--- src/rtl/instr_fetch.sv ---
// Instruction prefetch queue: issues byte fetches ahead of the pipeline into a small circular FIFO.
// Optional macro INSTR_FETCH_BYPASS_EN forwards a response straight to INSTR when the queue is empty.
module instr_fetch #(
    parameter int          FIFO_DEPTH = 4,
    parameter logic [15:0] RESET_PC   = 16'h0000
) (
    input  logic        CLK,
    input  logic        RST_bar,
    output logic [15:0] MEM_ADDR,
    output logic        MEM_RD,
    input  logic        MEM_GNT,
    input  logic [7:0]  MEM_DATA,
    output logic [7:0]  INSTR,
    output logic        INSTR_VALID,
    input  logic        INSTR_TAKE,
    input  logic        JUMP,
    input  logic [15:0] JUMP_ADDR,
    input  logic        HALT,
    output logic [15:0] PC
);

    localparam int PTR_W = $clog2(FIFO_DEPTH);
    localparam int CNT_W = PTR_W + 1;
    localparam int OCC_W = CNT_W + 1;

    logic [7:0]       fifo_mem [FIFO_DEPTH];
    logic [PTR_W-1:0] head_reg;
    logic [PTR_W-1:0] tail_reg;
    logic [CNT_W-1:0] count_reg;
    logic             inflight_reg;
    logic [15:0]      fetch_addr_reg;
    logic [15:0]      pc_reg;

    logic [OCC_W-1:0] occupancy;
    logic             queue_empty;
    logic             issue;
    logic             resp_arrive;
    logic             bypass_valid;
    logic             take;
    logic             wr_en;
    logic             rd_en;

    // In-flight byte counts against capacity so a response always has a slot.
    assign occupancy   = {1'b0, count_reg} + {{CNT_W{1'b0}}, inflight_reg};
    assign queue_empty = (count_reg == '0);
    assign MEM_RD      = RST_bar && !HALT && !JUMP && (occupancy < OCC_W'(FIFO_DEPTH));
    assign issue       = MEM_RD && MEM_GNT;
    assign MEM_ADDR    = fetch_addr_reg;
    assign PC          = pc_reg;

    // A response arriving in a JUMP cycle belongs to the old stream and is dropped.
    assign resp_arrive = inflight_reg && !JUMP;

`ifdef INSTR_FETCH_BYPASS_EN
    assign bypass_valid = queue_empty && resp_arrive;
`else
    assign bypass_valid = 1'b0;
`endif

    always_comb begin
        INSTR_VALID = !queue_empty || bypass_valid;
        INSTR       = 8'h00;
        if (!queue_empty) begin
            INSTR = fifo_mem[head_reg];
        end else if (bypass_valid) begin
            INSTR = MEM_DATA;
        end
    end

    assign take  = INSTR_TAKE && INSTR_VALID && !JUMP;
    // A bypassed byte consumed in its arrival cycle never enters the queue.
    assign wr_en = resp_arrive && !(bypass_valid && take);
    assign rd_en = take && !queue_empty;

    always_ff @(posedge CLK or negedge RST_bar) begin
        if (!RST_bar) begin
            head_reg       <= '0;
            tail_reg       <= '0;
            count_reg      <= '0;
            inflight_reg   <= 1'b0;
            fetch_addr_reg <= RESET_PC;
            pc_reg         <= RESET_PC;
        end else if (JUMP) begin
            head_reg       <= '0;
            tail_reg       <= '0;
            count_reg      <= '0;
            inflight_reg   <= 1'b0;
            fetch_addr_reg <= JUMP_ADDR;
            pc_reg         <= JUMP_ADDR;
        end else begin
            inflight_reg <= issue;
            if (issue) begin
                fetch_addr_reg <= fetch_addr_reg + 16'd1;
            end
            if (take) begin
                pc_reg <= pc_reg + 16'd1;
            end
            if (wr_en) begin
                tail_reg <= tail_reg + PTR_W'(1);
            end
            if (rd_en) begin
                head_reg <= head_reg + PTR_W'(1);
            end
            case ({wr_en, rd_en})
                2'b10:   count_reg <= count_reg + CNT_W'(1);
                2'b01:   count_reg <= count_reg - CNT_W'(1);
                default: count_reg <= count_reg;
            endcase
        end
    end

    // Storage needs no reset; contents are only visible through a non-zero count.
    always_ff @(posedge CLK) begin
        if (RST_bar && wr_en) begin
            fifo_mem[tail_reg] <= MEM_DATA;
        end
    end

endmodule

--- config.mk ---
export PLATFORM = ihp-sg13g2
export DESIGN_NAME = instr_fetch
export DESIGN_NICKNAME = d
export VERILOG_FILES = /design/src/rtl/instr_fetch.sv
export SDC_FILE = /design/constraint.sdc
export NUM_CORES = 1
export LEC_CHECK = 0
export BUFFER_PORTS_ARGS = -buffer_cell sg13g2_buf_2
export CAP_MARGIN = 15
export CORE_MARGIN = 20
export CORE_UTILIZATION = 56
export DETAILED_ROUTE_END_ITERATION = 12
export PLACE_DENSITY = 0.89
export SLEW_MARGIN = 20
export SYNTH_ARGS = -nofsm -noshare
export SYNTH_HDL_FRONTEND = slang
export SYNTH_SLANG_ARGS = --single-unit
--- constraint.sdc ---
create_clock -name CLK -period 1.74 [get_ports CLK]
set_clock_uncertainty 0.2 [all_clocks]
set_input_delay 0.174 -clock CLK [delete_from_list [all_inputs] [get_ports CLK]]
set_output_delay 0.174 -clock CLK [all_outputs]
set_load 0.1 [all_outputs]
==> impl_metrics.tcl, run 1 <==
set metrics [dict create \
    grt_max_degree 17 \
    critPathRequiredTime_ns 1.37 \
    reg2reg_slack_ns 0.18 \
    root_buffer "buf_4" \
    worstMarginPinSlew_ns 0.260 \
    powerDensity_mw_per_mm2 563 \
    clock-sinks 72 \
    die_w_um 149 \
    metal3_length_mm 5.32 \
    drv_fanout 1 \
    period_needed_ns 1.62 \
    crit_end "INSTR[4]" \
    yosysMostFrequentCell "dfrbpq_1" \
    hold_class "input port to flop" \
    setup_violations 0 \
    grt_pass1_vias 2993 \
    antenna_found_initial 0 \
    area_growth_syn_to_layout_pct 27.2 \
    grt-busiest-layer "Metal2" \
    grt_first_pass_wirelength_mm 19.8 \
    cts-buffers-inserted 17 \
    final_area_mm2 0.00845 \
    cp_slowest_stage_delay_ns 0.26 \
    cts_tree "done" \
    fmax_ghz 0.616 \
    dieArea_mm2 0.0222 \
    fin_crit_sh_pct 93.4 \
    synth.top_cell.area_share_pct 53.1 \
    drv_slew 0 \
    setup.worst_path.start "head_reg[0]" \
    timing.rr.start "count_reg[2]" \
    crit_arrival_ns 1.25 \
    dpl.hpwl_mm 9.50 \
    htreeDepth 4 \
    grt_remaining_overflow 0 \
    antenna_cells 0 \
    wl_metal2_mm 7.29 \
    crit_path_end_kind "output port" \
    cp_max_fo 8 \
    yosys.area.top_type "dfrbpq_1" \
    coreArea_mm2 0.0115 \
    rsz0062_at_grt "false" \
    grt_use_total_pct 8.20 \
    metal4_usage_pct 0.424 \
    nNetsFinal 501 \
    rr_endpoint "MEM_ADDR[7]" \
    synthFlopType "dfrbpq_1" \
    largest_register "fifo_mem" \
    r2r_cells 7 \
    violations "fanout limit" \
    largest_reg_flops 32 \
    yosysSeqAreaShare_pct 53.1 \
    syn_inst 308 \
    wl_mm 13.1 \
    metal3_usage_pct 11.3 \
    rows 28 \
    cts_buffer_depth 2 \
    gp_congestion 0.541 \
    die_h_um 149 \
    drt_iter0_drc 176 \
    cap_violations 0 \
    slew_headroom_pct 89.6 \
    clock_latency_ns 0.33 \
    hold_viol 0 \
    port_buffers 71 \
    path_cells "buf_4, mux4_1, and2_1, buf_2" \
    synth.avg_cell_area_um2 21.6 \
    synthTopCellsByCount "dfrbpq_1, mux2_1, xnor2_1, nand2_1, nor2_1" \
    drive_gt1_share_pct 23.1 \
    synth-seq-cells 72 \
    syn_area_mm2 0.00664 \
    grt.metal2_usage_pct 22.5 \
    ys_types 37 \
    fin_cells 477 \
    p_total_mw 4.76 \
    peakVddDrop_mv 9.17 \
    drt_first_pass_iters 4 \
    p_leak_nw 255 \
    io_pins 72 \
    cts_setup_buffers 0 \
    initial_utilization_pct 57.8 \
    status "finished with violations" \
    ys_warn_count 1 \
    num_vias 2839 \
    cts.clk_slew.worst_paths_ns 0.03 \
    yosys-top-cells-area "dfrbpq_1, mux2_1, mux4_1" \
    wl_per_cell_um 27.4 \
    place_area_mm2 0.00754 \
    ant_nets 0 \
    fin_tns_setup_ns 0 \
    critical_path.slowest_cell "mux4_1" \
    routed_via_density 5.95 \
    dp_cells 426 \
    cp-start-kind "flop" \
    tap_cells 0 \
    worstSetupPathType "flop to output port" \
    post-route-drc-count 0 \
    wl_metal4_um 478 \
]
==> logic make-up after synthesis <==
logic type / Yosys count / synth area share [%]
AOI/OAI and AO/OA: 27 / 4.02
xor gates and xnor gates: 32 / 7.00
buffers and inverters: 27 / 4.18
DFF: 72 / 53.1
muxes: 54 / 17.2
other: 1 / 0.109
and+or+nand+nor: 95 / 14.4
==> per-stage QoR <==
step	util, %	hold WS, ns	setup WS [ns]
floorplan	-	0.0566	0.0671
global placement	65.7	0.108	0.234
detailed placement	65.7	0.109	0.217
CTS	73.2	0.00453	0.0146
global route	73.6	0.0129	0.00968
finish	73.6	0.0132	0.116
==> power breakdown <==
part           switching, mW  internal, mW
Clock                  0.446         0.706
Sequential            0.0908          2.41
Combinational          0.718         0.391
Total                   1.25          3.50
==> how the worst min path moves through the flow <==
stage	from	to	slack [ns]	cells after the start
6_report	JUMP	PC[9]	0.01	4
5_1_grt	JUMP	PC[9]	0.01	4
4_1_cts	JUMP	PC[9]	0.005	4
3_5_place_dp	fifo_mem[1][1]	fifo_mem[1][1]	0.11	1
3_3_place_gp	fifo_mem[1][7]	fifo_mem[1][7]	0.11	1
2_1_floorplan	INSTR_TAKE	count_reg[2]	0.06	1
==> repair_timing <==
action	in CTS	in global routing
hold buffers	26	0
setup endpoints to repair	6	8
hold endpoints to repair	67	0
gates resized for setup	2	7
==> worst max-delay path, delay by kind of cell (launching register included) <==
kind                   cells  cell delay, ns
and+or+nand+nor            1            0.08
muxes                      1            0.26
DFF                        1            0.21
buffers and inverters      2            0.37
==> placed cells by master (no fill, tap or decap), types with 2 or more instances in the layout <==
master	instances
nor2_1	15
and3_1	2
nand3b_1	3
buf_4	8
nor4_1	4
inv_1	18
tiehi	32
nor3_1	4
dfrbpq_1	72
a22oi_1	2
a21oi_1	8
buf_2	71
xor2_1	11
nor3_2	5
mux2_1	46
or2_1	2
xnor2_1	21
a221oi_1	2
nand3_1	13
dlygate4sd3_1	26
buf_1	23
o21ai_1	13
buf_8	16
and2_1	13
inv_2	2
mux4_1	8
a21o_1	2
nor4_2	5
nand2_1	15
nand4_1	8
==> routing by layer <==
metal	part of all wire, %	vias up
Metal1	-	1454
Metal3	41	87
Metal2	56	1298
Metal4	3.7	0
Metal5	0	-
==> final cells by class <==
| cell class | instances | area (um^2) |
|---|---|---|
| flip-flops and latches | 72 | 3530 |
| fillers | 467 | 3040 |
| multi-input cells | 208 | 2830 |
| repair buffers | 127 | 1340 |
| clock buffers | 17 | 392 |
| tie cells | 32 | 232 |
| inverters | 13 | 79.8 |
| clock inverters | 8 | 43.5 |
Power figures use the tool's default switching activity.
==> inputs of run 2 (changes only) <==
SETUP_SLACK_MARGIN = 0.2   (was unset)
==> impl_metrics.tcl, run 2 (same netlist as run 1, synthesis figures left out) <==
set metrics [dict create \
    antenna_cells 0 \
    reg2reg_slack_ns 0.27 \
    crit_family "buffers and inverters" \
    grt_first_pass_wirelength_mm 19.9 \
    mostFrequentLayoutCells "buf_2, dfrbpq_1, mux2_1" \
    worstSetupPathType "flop to output port" \
    num_vias 2826 \
    dp_cells 424 \
    grt_pass1_vias 2986 \
    powerDensity_mw_per_mm2 562 \
    critPathBufInv 2 \
    cts-buffers-inserted 17 \
    grt_use_total_pct 8.19 \
    grt_max_degree 17 \
    critPathRequiredTime_ns 1.37 \
    slew_headroom_pct 89.0 \
    clock_latency_ns 0.33 \
    worst-path-stages 4 \
    nNetsFinal 508 \
    largest_register "fifo_mem" \
    root_buffer "buf_4" \
    hold_viol 0 \
    post-route-drc-count 0 \
    htreeDepth 4 \
    hold_ws_ns 0.0252 \
    p_leak_nw 249 \
    fin_tns_setup_ns 0 \
    wl_metal4_um 503 \
    coreArea_mm2 0.0115 \
    dp_slack_ns 0.145 \
    setup.worst_path.start "count_reg[1]" \
    path_cells "nand3_1, buf_1, and3_1, buf_2" \
    cp_max_fo 4 \
    drv_fanout 1 \
    fin_cells 490 \
    die_h_um 149 \
    area_growth_syn_to_layout_pct 30.7 \
    port_buffers 71 \
    fillerInstances 450 \
    peakVddDrop_mv 4.75 \
    io_pins 72 \
    initial_utilization_pct 57.8 \
    cts.clk_slew.worst_paths_ns 0.03 \
    crit_end "MEM_RD" \
    crit_arrival_ns 1.10 \
    die_w_um 149 \
    critical_path.slowest_cell "dfrbpq_1" \
    rsz0062_at_grt "false" \
    dpl.hpwl_mm 9.65 \
    tap_cells 0 \
    status "finished with violations" \
    timing.rr.start "count_reg[1]" \
    largest_reg_flops 32 \
    gp_congestion 0.535 \
    ant_nets 0 \
    fin_ws_ns 0.269 \
    metal3_length_mm 4.92 \
    cap_violations 0 \
    drt_first_pass_iters 4 \
    rr_endpoint "PC[2]" \
    cts_buffer_depth 2 \
    fmax_ghz 0.680 \
    hold_class "input port to flop" \
    cts_tree "done" \
    fin_crit_sh_pct 84.5 \
    violations "fanout limit" \
    place_area_mm2 0.00757 \
    worstMarginPinSlew_ns 0.277 \
    grt_remaining_overflow 0 \
    cp-start-kind "flop" \
    clock-sinks 72 \
    rows 28 \
    antenna_found_initial 0 \
    drv_slew 0 \
    wl_metal2_mm 7.47 \
    dieArea_mm2 0.0222 \
    drt_iter0_drc 206 \
    cp_slowest_stage_delay_ns 0.23 \
    routed_via_density 5.77 \
    drive_gt1_share_pct 27.6 \
    crit_path_end_kind "output port" \
    p_total_mw 4.88 \
    setup_violations 0 \
    min_path_cells 3 \
    period_needed_ns 1.47 \
    final_area_mm2 0.00868 \
    layout_commonest_cell "buf_2" \
    final_core_util_pct 75.6 \
    r2r_cells 6 \
    wl_mm 12.9 \
    wl_per_cell_um 26.3 \
]
## run 2: how the worst min path moves through the flow
stage                         from        endpoint  slack (ns)
finish                        JUMP     head_reg[0]        0.03
global route                  JUMP     head_reg[0]        0.02
CTS                           JUMP     head_reg[1]        0.02
detailed placement  fifo_mem[0][5]  fifo_mem[0][5]        0.11
global placement    fifo_mem[2][2]  fifo_mem[2][2]        0.11
floorplan               INSTR_TAKE    count_reg[2]        0.06
## run 2: routing by layer
layer,up-vias,part of all wire (%),track usage (%)
Metal2,1270,58,23.0
Metal1,1479,-,-
Metal5,-,0,0
Metal3,77,38,11.2
Metal4,0,3.9,0.106
## run 2: timing repair
item	in CTS	in global routing
pin swaps	1	3
setup buffers	2	4
gates resized for setup	14	8
setup endpoints to repair	10	22
endpoints found under the hold margin	69	0
hold buffers	29	0
gates cloned	0	0
## run 2: worst register-to-register path, delay by kind of cell (launching register included)
| kind | cells | stage delay (ns) |
|---|---|---|
| AND/OR/NAND/NOR | 2 | 0.25 |
| flip-flops | 1 | 0.23 |
| AO/OA/AOI/OAI | 1 | 0.09 |
| buffers and inverters | 2 | 0.44 |
| XOR/XNOR | 1 | 0.14 |
## run 2: where the power goes
part | total, mW | switching, mW | internal, mW
combinational | 1.16 | 0.721 | 0.440
clock | 1.20 | 0.458 | 0.745
sequential | 2.52 | 0.0914 | 2.42
total | 4.88 | 1.27 | 3.61
## run 2: final cells by class
| cell class | count | area, um^2 | share of cell area (%) |
|---|---|---|---|
| clock buffer | 23 | 435 | 5.02 |
| clock inverter | 8 | 43.5 | 0.502 |
| inverter | 13 | 79.8 | 0.920 |
| multi-input combinational | 208 | 2840 | 32.7 |
| sequential | 72 | 3570 | 41.1 |
| tie | 32 | 232 | 2.68 |
| timing repair buffer | 134 | 1480 | 17.1 |
==> inputs of run 3 (changes only) <==
clock period = 1.5 ns   (was 1.74 ns; I/O delays follow)
==> impl_metrics.tcl, run 3 (same netlist as run 1, synthesis figures left out) <==
set metrics [dict create \
    die_w_um 149 \
    swShare_pct 27.6 \
    drv_slew 0 \
    grt_remaining_overflow 0 \
    hold_viol 0 \
    nNetsFinal 548 \
    drv_fanout 1 \
    mostFrequentLayoutCells "buf_2, buf_1, dfrbpq_1, mux2_1, buf_8" \
    critPathRequiredTime_ns 1.50 \
    coreArea_mm2 0.0115 \
    fin_ws_ns -0.0127 \
    die_h_um 149 \
    drt_iter0_drc 347 \
    fmax_ghz 0.661 \
    timing.rr.start "count_reg[2]" \
    root_buffer "buf_4" \
    clock_latency_ns 0.33 \
    reg2reg_slack_ns -0.01 \
    seqPwrFrac_pct 49.6 \
    crit_path_end_kind "flop" \
    rsz0062_at_grt "true" \
    rr_endpoint "MEM_ADDR[14]" \
    dieArea_mm2 0.0222 \
    p_total_mw 5.92 \
    wl_mm 17.3 \
    rows 28 \
    violations "fanout limit, setup timing" \
    hold_class "input port to flop" \
    min_path_cells 5 \
    io_pins 72 \
    powerDensity_mw_per_mm2 636 \
    worstMarginPinSlew_ns 0.256 \
    cts_tree "done" \
    grt_max_degree 17 \
    p_leak_nw 231 \
    initial_utilization_pct 57.8 \
    worstSetupPathType "flop to flop" \
    port_buffers 71 \
    wl_per_cell_um 32.7 \
    p_comb_share_pct 25.9 \
    critical_path.slowest_cell "nand4_1" \
    peakVddDrop_mv 10.4 \
    clock_power_share_pct 24.6 \
    ant_nets 0 \
    cp_slowest_stage_delay_ns 0.21 \
    cp_max_fo 4 \
    drt_first_pass_iters 4 \
    drive_gt1_share_pct 31.9 \
    internal_power_mw 4.29 \
    fin_tns_setup_ns -0.0132 \
    num_vias 3382 \
    status "finished with violations" \
    htreeDepth 4 \
    crit_arrival_ns 1.52 \
    hold_end "PC[3]" \
    holdCritStartpoint "INSTR_TAKE" \
    cts.clk_slew.worst_paths_ns 0.04 \
    cp-start-kind "flop" \
    grt_pass1_vias 3193 \
    clock-sinks 72 \
    gp_congestion 0.552 \
    post-route-drc-count 0 \
    p_sw_mw 1.63 \
    slew_headroom_pct 89.8 \
    largest_reg_flops 32 \
    setup_violations 2 \
    cts_buffer_depth 2 \
    period_needed_ns 1.51 \
    largest_register "fifo_mem" \
    r2r_cells 7 \
    path_cells "buf_4, nor2_2, nand4_1, buf_2, nor4_2, xor2_1, mux2_1" \
    routed_via_density 6.38 \
    cts-buffers-inserted 17 \
    area_growth_syn_to_layout_pct 40.3 \
    cap_violations 0 \
    grt_use_total_pct 9.20 \
    antenna_found_initial 0 \
    hold_ws_ns 0.00848 \
    dpl.hpwl_mm 9.63 \
    layout_commonest_cell "buf_2" \
    antenna_cells 0 \
    tap_cells 0 \
    grt_first_pass_wirelength_mm 22.4 \
    fin_crit_sh_pct 101 \
]
run 3: changes by cell type in the layout (fill, tap and decap cells not counted), sizes merged:
cell	previous run	this run
buf	128	168
run 3: worst max path at each step:
stage | startpoint | endpoint
global placement | count_reg[0] | INSTR[2]
detailed placement | RST_bar | MEM_ADDR[10]
global route | PC[0] | PC[15]
finish | count_reg[2] | MEM_ADDR[14]
floorplan | MEM_ADDR[5] | MEM_ADDR[14]
CTS | head_reg[0] | INSTR[3]
run 3: worst max-delay path: cells and delay by family, from the launching register on:
kind          cells  cell delay [ns]
simple gates      3             0.43
buf+inv           2             0.26
flops             1             0.20
xor+xnor          1             0.16
mux               1             0.13
run 3: layout make-up:
cell class / instances / area (um^2)
Fill cell: 367 / 2170
Inverter: 13 / 90.7
Clock inverter: 8 / 43.5
Timing Repair Buffer: 174 / 2020
Tie cell: 32 / 232
Clock buffer: 23 / 435
Sequential cell: 72 / 3570
Multi-Input combinational cell: 208 / 2920
run 3: stage by stage:
| stage | worst slack, ns | cells | utilization [%] | cell area [um^2] |
|---|---|---|---|---|
| 6_report | -0.0127 | 530 | 81.1 | 9320 |
| 5_1_grt | -0.0365 | 530 | 81.1 | 9320 |
| 4_1_cts | 0.0784 | 498 | 77.6 | 8910 |
| 3_5_place_dp | 0.0637 | 432 | 67.2 | 7710 |
| 3_3_place_gp | 0.114 | 432 | 67.2 | 7710 |
| 2_1_floorplan | 0.0168 | 339 | - | 6950 |
run 3: per-layer routing:
layer / wire length [um] / part of all wire (%) / track usage, %
Metal4: 1500 / 8.7 / 0.721
Metal2: 9200 / 53 / 25.1
Metal5: 65 / 0.38 / 0
Metal3: 6550 / 38 / 12.7
run 3: repair_timing:
action,CTS,global route
endpoints found under the setup margin,28,68
pin swaps,8,28
endpoints found under the hold margin,69,2
setup buffers,6,32
hold buffers,29,1
resized for setup,35,27
run 3: power by group through the flow:
stage / Clock [mW] / Sequential [mW] / Combinational (mW)
after floorplan: 0 / 3.21 / 0.698
after global placement: 0 / 2.93 / 1.23
after detailed placement: 0 / 2.93 / 1.24
after CTS: 1.42 / 2.92 / 1.41
after global routing: 1.54 / 2.95 / 1.59
final: 1.46 / 2.94 / 1.53
